--- src/rtl/control_gnr_param_if.sv ---
// -----------------------------------------------------------------------------
// control_gnr_param_if
//
// Bundles every signal between the attractor-search controller and its
// surroundings: the two network simulation cores, the input range FIFO and
// the output result FIFO.
//
// Parameters:
//   NODES  network width in bits
//   CNT_W  width of the transient and period counters
//
// Signals (direction seen from the controller, modport master):
//   s0, s1          in   tortoise / hare core state
//   fifo_in_empty   in   input FIFO empty
//   fifo_in_data    in   range word {end, start}
//   end_data_in     in   no further input will arrive
//   fifo_in_re      out  input FIFO read pulse
//   fifo_out_full   in   output FIFO full
//   fifo_out_empty  in   output FIFO empty
//   fifo_out_we     out  output FIFO write pulse
//   fifo_out_data   out  record {timeout, state_net, transient, period}
//   reset_nos       out  load init_state into both cores
//   start_s0        out  advance the tortoise one step
//   start_s1        out  advance the hare
//   s1_single       out  hare mode: 0 = two steps, 1 = one step per cycle
//   init_state      out  current initial state
// The slave modport is the mirror image, used by the FIFOs/cores side.
// -----------------------------------------------------------------------------
interface control_gnr_param_if #(
  parameter int NODES = 188,
  parameter int CNT_W = 29
);
  localparam int REC_W = NODES + 2 * CNT_W + 1;

  logic [NODES-1:0]   s0;
  logic [NODES-1:0]   s1;
  logic               fifo_in_empty;
  logic [2*NODES-1:0] fifo_in_data;
  logic               end_data_in;
  logic               fifo_in_re;
  logic               fifo_out_full;
  logic               fifo_out_empty;
  logic               fifo_out_we;
  logic [REC_W-1:0]   fifo_out_data;
  logic               reset_nos;
  logic               start_s0;
  logic               start_s1;
  logic               s1_single;
  logic [NODES-1:0]   init_state;

  modport master (
    input  s0, s1, fifo_in_empty, fifo_in_data, end_data_in,
           fifo_out_full, fifo_out_empty,
    output fifo_in_re, fifo_out_we, fifo_out_data, reset_nos,
           start_s0, start_s1, s1_single, init_state
  );

  modport slave (
    output s0, s1, fifo_in_empty, fifo_in_data, end_data_in,
           fifo_out_full, fifo_out_empty,
    input  fifo_in_re, fifo_out_we, fifo_out_data, reset_nos,
           start_s0, start_s1, s1_single, init_state
  );
endinterface

--- src/rtl/control_gnr_param.sv ---
// -----------------------------------------------------------------------------
// control_gnr_param
//
// Attractor-search controller for the Boolean gene-regulatory-network
// accelerator. For every initial state in each {end, start} range word read
// from the input FIFO it runs Floyd cycle detection on a tortoise core (s0,
// one step per cycle) and a hare core (s1, two steps per cycle), then measures
// the attractor period by single-stepping the hare around the cycle, and
// writes one record {timeout, state_net, transient, period} to the output FIFO.
//
// Parameters:
//   ID         instance index (simulation identification only)
//   NODES      network width in bits
//   CNT_W      width of the transient and period counters
//   MAX_STEPS  step limit, used only with the timeout compiled in
//
// Build option:
//   CONTROL_GNR_PARAM_TIMEOUT_EN  when defined, FIND or PERIOD reaching
//   MAX_STEPS aborts the search and emits a record with timeout=1. When
//   undefined there is no limit, counters wrap and the timeout bit is 0.
//
// Ports:
//   clk    clock
//   rst    asynchronous active-high reset
//   start  enable; low freezes all state and masks the three pulse outputs
//   bus    controller side (master) of control_gnr_param_if
//   done   sticky completion flag: input ended and output drained
// -----------------------------------------------------------------------------
module control_gnr_param #(
  parameter int          ID        = 0,
  parameter int          NODES     = 188,
  parameter int          CNT_W     = 29,
  parameter int unsigned MAX_STEPS = (2 ** CNT_W) - 1
) (
  input  logic                clk,
  input  logic                rst,
  input  logic                start,
  control_gnr_param_if.master bus,
  output logic                done
);

  localparam int REC_W = NODES + 2 * CNT_W + 1;

  localparam logic [2:0] ST_IDLE      = 3'd0;
  localparam logic [2:0] ST_GET_STATE = 3'd1;
  localparam logic [2:0] ST_RESET_NOS = 3'd2;
  localparam logic [2:0] ST_START_NOS = 3'd3;
  localparam logic [2:0] ST_FIND      = 3'd4;
  localparam logic [2:0] ST_PERIOD    = 3'd5;
  localparam logic [2:0] ST_EMIT      = 3'd6;
  localparam logic [2:0] ST_DONE      = 3'd7;

  // Parameter sanity guard; the block is empty for any legal configuration.
  if (ID < 0 || MAX_STEPS == 0) begin : g_param_guard
  end

  logic [2:0]       state;
  // First-cycle marker shared by GET_STATE, FIND and PERIOD: 0 on the first
  // cycle in the state, 1 afterwards.
  logic             phase;
  logic             fifo_in_re_q;
  logic             fifo_out_we_q;
  logic             reset_nos_q;
  logic             start_s0_q;
  logic             start_s1_q;
  logic             s1_single_q;
  logic [NODES-1:0] init_state_q;
  logic [NODES-1:0] end_reg;
  logic [NODES-1:0] state_net;
  logic [CNT_W-1:0] transient;
  logic [CNT_W-1:0] period;
  logic             timeout_q;
  logic [REC_W-1:0] out_data_q;
  logic             drain_seen;
  logic             done_q;

  logic find_hit;
  logic period_hit;
  logic step_abort;
  logic core_stop;

  // On the first cycle of FIND both cores still hold init_state, so the
  // comparison is only meaningful from the second cycle on.
  assign find_hit   = (state == ST_FIND)   && phase && (bus.s0 == bus.s1);
  assign period_hit = (state == ST_PERIOD) && phase && (bus.s1 == state_net);

`ifdef CONTROL_GNR_PARAM_TIMEOUT_EN
  localparam logic [CNT_W-1:0] STEP_LIMIT = CNT_W'(MAX_STEPS);

  // A genuine match on the same cycle wins over the limit.
  assign step_abort = ((state == ST_FIND)   && !find_hit   && (transient == STEP_LIMIT)) ||
                      ((state == ST_PERIOD) && !period_hit && (period    == STEP_LIMIT));
`else
  assign step_abort = 1'b0;
`endif

  // The step enables are registered, so on a detection cycle they would
  // still be high and the cores would take one more step at the same edge.
  // Masking them combinationally freezes the cores exactly on the matching
  // state, which keeps the hare on state_net when PERIOD begins and makes a
  // self-loop measure as period 1.
  assign core_stop = find_hit | period_hit | step_abort;

  assign bus.start_s0      = start_s0_q & ~core_stop;
  assign bus.start_s1      = start_s1_q & ~core_stop;
  assign bus.s1_single     = s1_single_q;
  assign bus.init_state    = init_state_q;
  assign bus.fifo_out_data = out_data_q;
  // A pulse register frozen high while start is low must not repeat the
  // FIFO access or the core load, so these three are masked by start.
  assign bus.fifo_in_re    = fifo_in_re_q  & start;
  assign bus.fifo_out_we   = fifo_out_we_q & start;
  assign bus.reset_nos     = reset_nos_q   & start;
  assign done              = done_q;

  // NOTE: every register here uses non-blocking assignments, so all reads in
  // a cycle see the pre-edge values regardless of statement order; a later
  // assignment to the same register in the same branch overrides an earlier
  // default.
  always_ff @(posedge clk or posedge rst) begin
    if (rst) begin
      state         <= ST_IDLE;
      phase         <= 1'b0;
      fifo_in_re_q  <= 1'b0;
      fifo_out_we_q <= 1'b0;
      reset_nos_q   <= 1'b0;
      start_s0_q    <= 1'b0;
      start_s1_q    <= 1'b0;
      s1_single_q   <= 1'b0;
      init_state_q  <= '0;
      end_reg       <= '0;
      state_net     <= '0;
      transient     <= '0;
      period        <= '0;
      timeout_q     <= 1'b0;
      out_data_q    <= '0;
      drain_seen    <= 1'b0;
      done_q        <= 1'b0;
    end else if (start) begin
      // Pulse outputs default low; states below raise them for one cycle.
      fifo_in_re_q  <= 1'b0;
      fifo_out_we_q <= 1'b0;
      reset_nos_q   <= 1'b0;

      case (state)
        ST_IDLE: begin
          if (!bus.fifo_in_empty) begin
            fifo_in_re_q <= 1'b1;
            phase        <= 1'b0;
            state        <= ST_GET_STATE;
          end else if (bus.end_data_in) begin
            drain_seen <= 1'b0;
            state      <= ST_DONE;
          end
        end

        ST_GET_STATE: begin
          // The FIFO presents the word one cycle after the read pulse.
          if (!phase) begin
            phase <= 1'b1;
          end else begin
            init_state_q <= bus.fifo_in_data[NODES-1:0];
            end_reg      <= bus.fifo_in_data[2*NODES-1:NODES];
            state        <= ST_RESET_NOS;
          end
        end

        ST_RESET_NOS: begin
          reset_nos_q <= 1'b1;
          transient   <= '0;
          period      <= '0;
          timeout_q   <= 1'b0;
          state       <= ST_START_NOS;
        end

        ST_START_NOS: begin
          start_s0_q  <= 1'b1;
          start_s1_q  <= 1'b1;
          s1_single_q <= 1'b0;
          phase       <= 1'b0;
          state       <= ST_FIND;
        end

        ST_FIND: begin
          phase <= 1'b1;
          if (find_hit) begin
            state_net <= bus.s0;
            // The tortoise never left the cycle: no transient at all.
            if (bus.s0 == init_state_q) begin
              transient <= '0;
            end
            // Tortoise parks; the hare keeps running, now one step per cycle.
            start_s0_q  <= 1'b0;
            start_s1_q  <= 1'b1;
            s1_single_q <= 1'b1;
            phase       <= 1'b0;
            state       <= ST_PERIOD;
          end else if (step_abort) begin
            state_net  <= bus.s0;
            timeout_q  <= 1'b1;
            start_s0_q <= 1'b0;
            start_s1_q <= 1'b0;
            state      <= ST_EMIT;
          end else begin
            transient <= transient + 1'b1;
          end
        end

        ST_PERIOD: begin
          phase <= 1'b1;
          if (period_hit) begin
            start_s1_q <= 1'b0;
            state      <= ST_EMIT;
          end else if (step_abort) begin
            state_net  <= bus.s0;
            timeout_q  <= 1'b1;
            start_s1_q <= 1'b0;
            state      <= ST_EMIT;
          end else begin
            period <= period + 1'b1;
          end
        end

        ST_EMIT: begin
          if (!bus.fifo_out_full) begin
            fifo_out_we_q <= 1'b1;
            out_data_q    <= {timeout_q, state_net, transient, period};
            // Strict less-than: a reversed range yields one record, and an
            // all-ones end stops without wrapping init_state.
            if (init_state_q < end_reg) begin
              init_state_q <= init_state_q + 1'b1;
              state        <= ST_RESET_NOS;
            end else begin
              drain_seen <= 1'b0;
              state      <= ST_DONE;
            end
          end
        end

        ST_DONE: begin
          if (!bus.fifo_in_empty) begin
            fifo_in_re_q <= 1'b1;
            phase        <= 1'b0;
            drain_seen   <= 1'b0;
            state        <= ST_GET_STATE;
          end else if (bus.end_data_in && bus.fifo_out_empty) begin
            // Drain condition must hold on two consecutive cycles.
            if (drain_seen) begin
              done_q <= 1'b1;
            end
            drain_seen <= 1'b1;
          end else begin
            drain_seen <= 1'b0;
          end
        end

        default: begin
          state <= ST_IDLE;
        end
      endcase
    end
  end

endmodule
--- src/flat_wrapper.sv ---
// flat-port wrapper written by rule: the top's interface ports become plain ports
module control_gnr_param_flat 
#(
  parameter int          ID        = 0,
  parameter int          NODES     = 188,
  parameter int          CNT_W     = 29,
  parameter int unsigned MAX_STEPS = (2 ** CNT_W) - 1
)
  (clk, rst, start, done, bus_s0, bus_s1, bus_fifo_in_empty, bus_fifo_in_data, bus_end_data_in, bus_fifo_out_full, bus_fifo_out_empty, bus_fifo_in_re, bus_fifo_out_we, bus_fifo_out_data, bus_reset_nos, bus_start_s0, bus_start_s1, bus_s1_single, bus_init_state);
  control_gnr_param_if #(.NODES(NODES), .CNT_W(CNT_W)) bus_i ();
  input  logic clk;
  input  logic rst;
  input  logic start;
  output logic done;
  input wire logic [$bits(bus_i.s0)-1:0] bus_s0;
  input wire logic [$bits(bus_i.s1)-1:0] bus_s1;
  input wire logic [$bits(bus_i.fifo_in_empty)-1:0] bus_fifo_in_empty;
  input wire logic [$bits(bus_i.fifo_in_data)-1:0] bus_fifo_in_data;
  input wire logic [$bits(bus_i.end_data_in)-1:0] bus_end_data_in;
  input wire logic [$bits(bus_i.fifo_out_full)-1:0] bus_fifo_out_full;
  input wire logic [$bits(bus_i.fifo_out_empty)-1:0] bus_fifo_out_empty;
  output wire logic [$bits(bus_i.fifo_in_re)-1:0] bus_fifo_in_re;
  output wire logic [$bits(bus_i.fifo_out_we)-1:0] bus_fifo_out_we;
  output wire logic [$bits(bus_i.fifo_out_data)-1:0] bus_fifo_out_data;
  output wire logic [$bits(bus_i.reset_nos)-1:0] bus_reset_nos;
  output wire logic [$bits(bus_i.start_s0)-1:0] bus_start_s0;
  output wire logic [$bits(bus_i.start_s1)-1:0] bus_start_s1;
  output wire logic [$bits(bus_i.s1_single)-1:0] bus_s1_single;
  output wire logic [$bits(bus_i.init_state)-1:0] bus_init_state;
  assign bus_i.s0 = bus_s0;
  assign bus_i.s1 = bus_s1;
  assign bus_i.fifo_in_empty = bus_fifo_in_empty;
  assign bus_i.fifo_in_data = bus_fifo_in_data;
  assign bus_i.end_data_in = bus_end_data_in;
  assign bus_i.fifo_out_full = bus_fifo_out_full;
  assign bus_i.fifo_out_empty = bus_fifo_out_empty;
  assign bus_fifo_in_re = bus_i.fifo_in_re;
  assign bus_fifo_out_we = bus_i.fifo_out_we;
  assign bus_fifo_out_data = bus_i.fifo_out_data;
  assign bus_reset_nos = bus_i.reset_nos;
  assign bus_start_s0 = bus_i.start_s0;
  assign bus_start_s1 = bus_i.start_s1;
  assign bus_s1_single = bus_i.s1_single;
  assign bus_init_state = bus_i.init_state;
  control_gnr_param #(.ID(ID), .NODES(NODES), .CNT_W(CNT_W), .MAX_STEPS(MAX_STEPS)) u_core (.clk(clk), .rst(rst), .start(start), .bus(bus_i), .done(done));
endmodule
--- config.mk ---
export PLATFORM = ihp-sg13g2
export DESIGN_NAME = control_gnr_param_flat
export DESIGN_NICKNAME = d
export VERILOG_FILES = /design/src/rtl/control_gnr_param_if.sv /design/src/rtl/control_gnr_param.sv /design/src/flat_wrapper.sv
export SDC_FILE = /design/constraint.sdc
export NUM_CORES = 2
export LEC_CHECK = 0
export BUFFER_PORTS_ARGS = -buffer_cell sg13g2_buf_1
export CAP_MARGIN = 20
export CORE_AREA = 24 24 476 479
export DETAILED_ROUTE_END_ITERATION = 10
export DIE_AREA = 0 0 500 503
export HOLD_SLACK_MARGIN = 0.15
export PLACE_DENSITY = 0.72
export SKIP_CTS_REPAIR_TIMING = 1
export SYNTH_ARGS = -nofsm -noshare
export SYNTH_HDL_FRONTEND = slang
export SYNTH_SLANG_ARGS = --single-unit
--- constraint.sdc ---
create_clock -name clk -period 46.4 [get_ports clk]
set_clock_uncertainty 0.15 [all_clocks]
set_input_delay 6.96 -clock clk [delete_from_list [all_inputs] [get_ports clk]]
set_output_delay 6.96 -clock clk [all_outputs]
set_load 0.01 [all_outputs]
==> out/qor.yml <==
die:
  dieArea_um2: 252000
  die_x_um: 500
  die_y_um: 503
  initial_utilization: 0.480
  num_rows: 119
  taps: 0
  io_pins: 1201
  core-area_um2: 203000
cts:
  cts_tree: "built"
  cts_buffers: 127
  clock-root-buffer: "buf_16"
  clockBufferDepth: 3
  clk_latency_ns: 0.41
  cts_max_level: 4
  cts_sinks: 880
  cts.clk_slew.worst_paths_ns: 0.03
routing:
  drc: 0
  ant_nets: 0
  vias_per_cell: 7.83
  wl_per_cell_um: 57.1
  drt_iter0_drc: 7703
  route.vias.total: 56200
  drtPass1Iterations: 10
  routed_wl_mm: 410
placement:
  dp_hpwl_mm: 356
  dp_cells: 7033
  placement.io_buffers: 1199
  gp_congestion: 0.885
global_route:
  grt_start_max_net_pins: 17
  grt_pass1_vias: 50600
  globalRouteTotalUtil: 0.201
  antenna_found_initial: 39
  grt_pass1_wl_mm: 528
  grt.overflow.total: 0
finish:
  register_area_um2: 43100
  multi_input_area_um2: 45200
  nets: 7929
  stdcell_count: 7185
  fin_util: 0.536
  fill_cells: 11300
  largest_reg_flops: 246
  drive_above_1_share: 0.0223
  syn2layout_area_growth_pct: 11.7
setup_path:
  endpoint_kind: "output port"
  reg2reg_depth: 17
  reg2reg_to: "u_core.bus.init_state[74]"
  critPathKind: "in -> out"
  path_max_fanout: 5
  r2r-start: "u_core.bus.init_state[37]"
  required_ns: 39.29
  worstPathArrival_ns: 9.15
  start_kind: "input port"
  ff2ff_setup_slack_ns: 41.50
synthesis:
  ys.flop_type: "dfrbpq_1"
  syn_area_um2: 97600
  synth_area_per_cell_um2: 16.2
  ys_warn_count: 1
  ys_seq_area_frac: 0.442
  synthTopCellsByArea: "dfrbpq_1, mux2_1, o21ai_1"
  synth_top_area_share: 0.442
  ys_seq_elements: 880
  yosysMostFrequentCell: "dfrbpq_1"
  syn_nets: 6788
  syn_inst: 6029
  synth_top_area_cell: "dfrbpq_1"
  netlist_top_cells_count: "dfrbpq_1, o21ai_1, mux2_1"
  synth.distinct_cells: 40
sta:
  period_share: 0.350
  finalCriticalPeriod_ns: 16.26
  fmax_mhz: 61.5
  finalSetupViolCount: 0
  hold_viol_final: 0
  slew_viol_final: 0
  worst_pin_slew_ns: 0.949
  maxSlewHeadroom: 0.622
  fanout_violations: 1
  rsz0062_at_grt: "no"
  finalSetupTns_ns: 0
pwr:
  powerDensity_nw_per_um2: 26.5
  max-vdd-ir-drop_mv: 0.622
  leakagePower_nw: 6490
hold_path:
  hold_start: "u_core.bus.fifo_out_data[6]"
  min_path_cells: 2
  hold_path.class: "reg -> reg"
  min_to: "u_core.bus.fifo_out_data[6]"
outcome:
  status: "finished, violations left"
  violations: "fanout limit"
run:
  maxCapViolCount: 0
## stage by stage
step	cell area (um2)	power (mW)	worst slack (ns)	hold slack, ns
CTS	109000	2.84	30.28	0.132
finish	109000	2.88	30.14	0.132
global route	109000	2.97	30.12	0.153
global placement	103000	2.19	30.30	0.121
floorplan	97600	1.97	24.34	0.119
detailed placement	103000	2.21	30.30	0.125
## kinds of logic after synthesis
kind of cell	Yosys count	synth area share
compound gates	1143	0.119
xor+xnor	414	0.0616
other cells	1	0.0000744
mux	521	0.0969
simple gates	1963	0.186
buf+inv	1107	0.0949
flops	880	0.442
## layout make-up
| type | count | area share |
|---|---|---|
| Antenna cell | 15 | 0.000749 |
| Clock buffer | 129 | 0.0537 |
| Inverter | 413 | 0.0207 |
| Multi-Input combinational cell | 4041 | 0.415 |
| Sequential cell | 880 | 0.396 |
| Tie cell | 1 | 0.0000666 |
| Timing Repair Buffer | 1706 | 0.114 |
## per-layer routing
layer,global-route usage,vias up,wire [um]
Metal3,0.319,4861,177000
Metal1,-,23700,-
Metal4,0.0520,937,53500
Metal5,0.00747,-,10300
Metal2,0.441,26800,169000
## where the power goes
| part | internal (mW) | switching, mW | total, mW |
|---|---|---|---|
| clock network | 0.403 | 0.236 | 0.645 |
| registers | 1.25 | 0.190 | 1.44 |
| logic | 0.303 | 0.498 | 0.802 |
| total | 1.95 | 0.925 | 2.88 |
## critical path: stages
cell	delay (ns)
buf_1	0.12
xor2_1	0.18
nor4_1	0.45
nand4_1	0.23
nor4_1	0.21
nand4_1	0.18
nor4_2	0.45
nor2_1	0.14
and2_1	0.13
buf_1	0.10
## cell usage in the layout (no fill, tap or decap), drive strengths merged, types with 18 or more instances in the layout
cell type	netlist	layout
a221oi	72	72
o21ai	589	589
and4	38	38
nand2b	252	252
and2	62	62
nor4	180	180
nand2	340	340
nor2b	314	314
nand3	140	140
a22oi	264	264
and3	18	18
dfrbpq	880	880
or4	25	25
or2	73	73
mux2	521	521
inv	413	413
nand4	206	206
a21oi	124	124
buf	694	1827
nor2	210	210
xor2	253	253
a21o	94	94
xnor2	161	161
nor3	85	85
## worst max-delay path by stage
stage,from,end,slack (ns)
after global placement,bus_s0[73],bus_start_s1,30.30
after floorplan,rst,u_core.bus.fifo_out_data[0],24.34
after CTS,bus_s0[73],bus_start_s1,30.28
after global routing,bus_s0[73],bus_start_s1,30.12
after detailed placement,bus_s0[73],bus_start_s1,30.30
final,bus_s0[73],bus_start_s1,30.14
(Power assumes the default switching activity.)
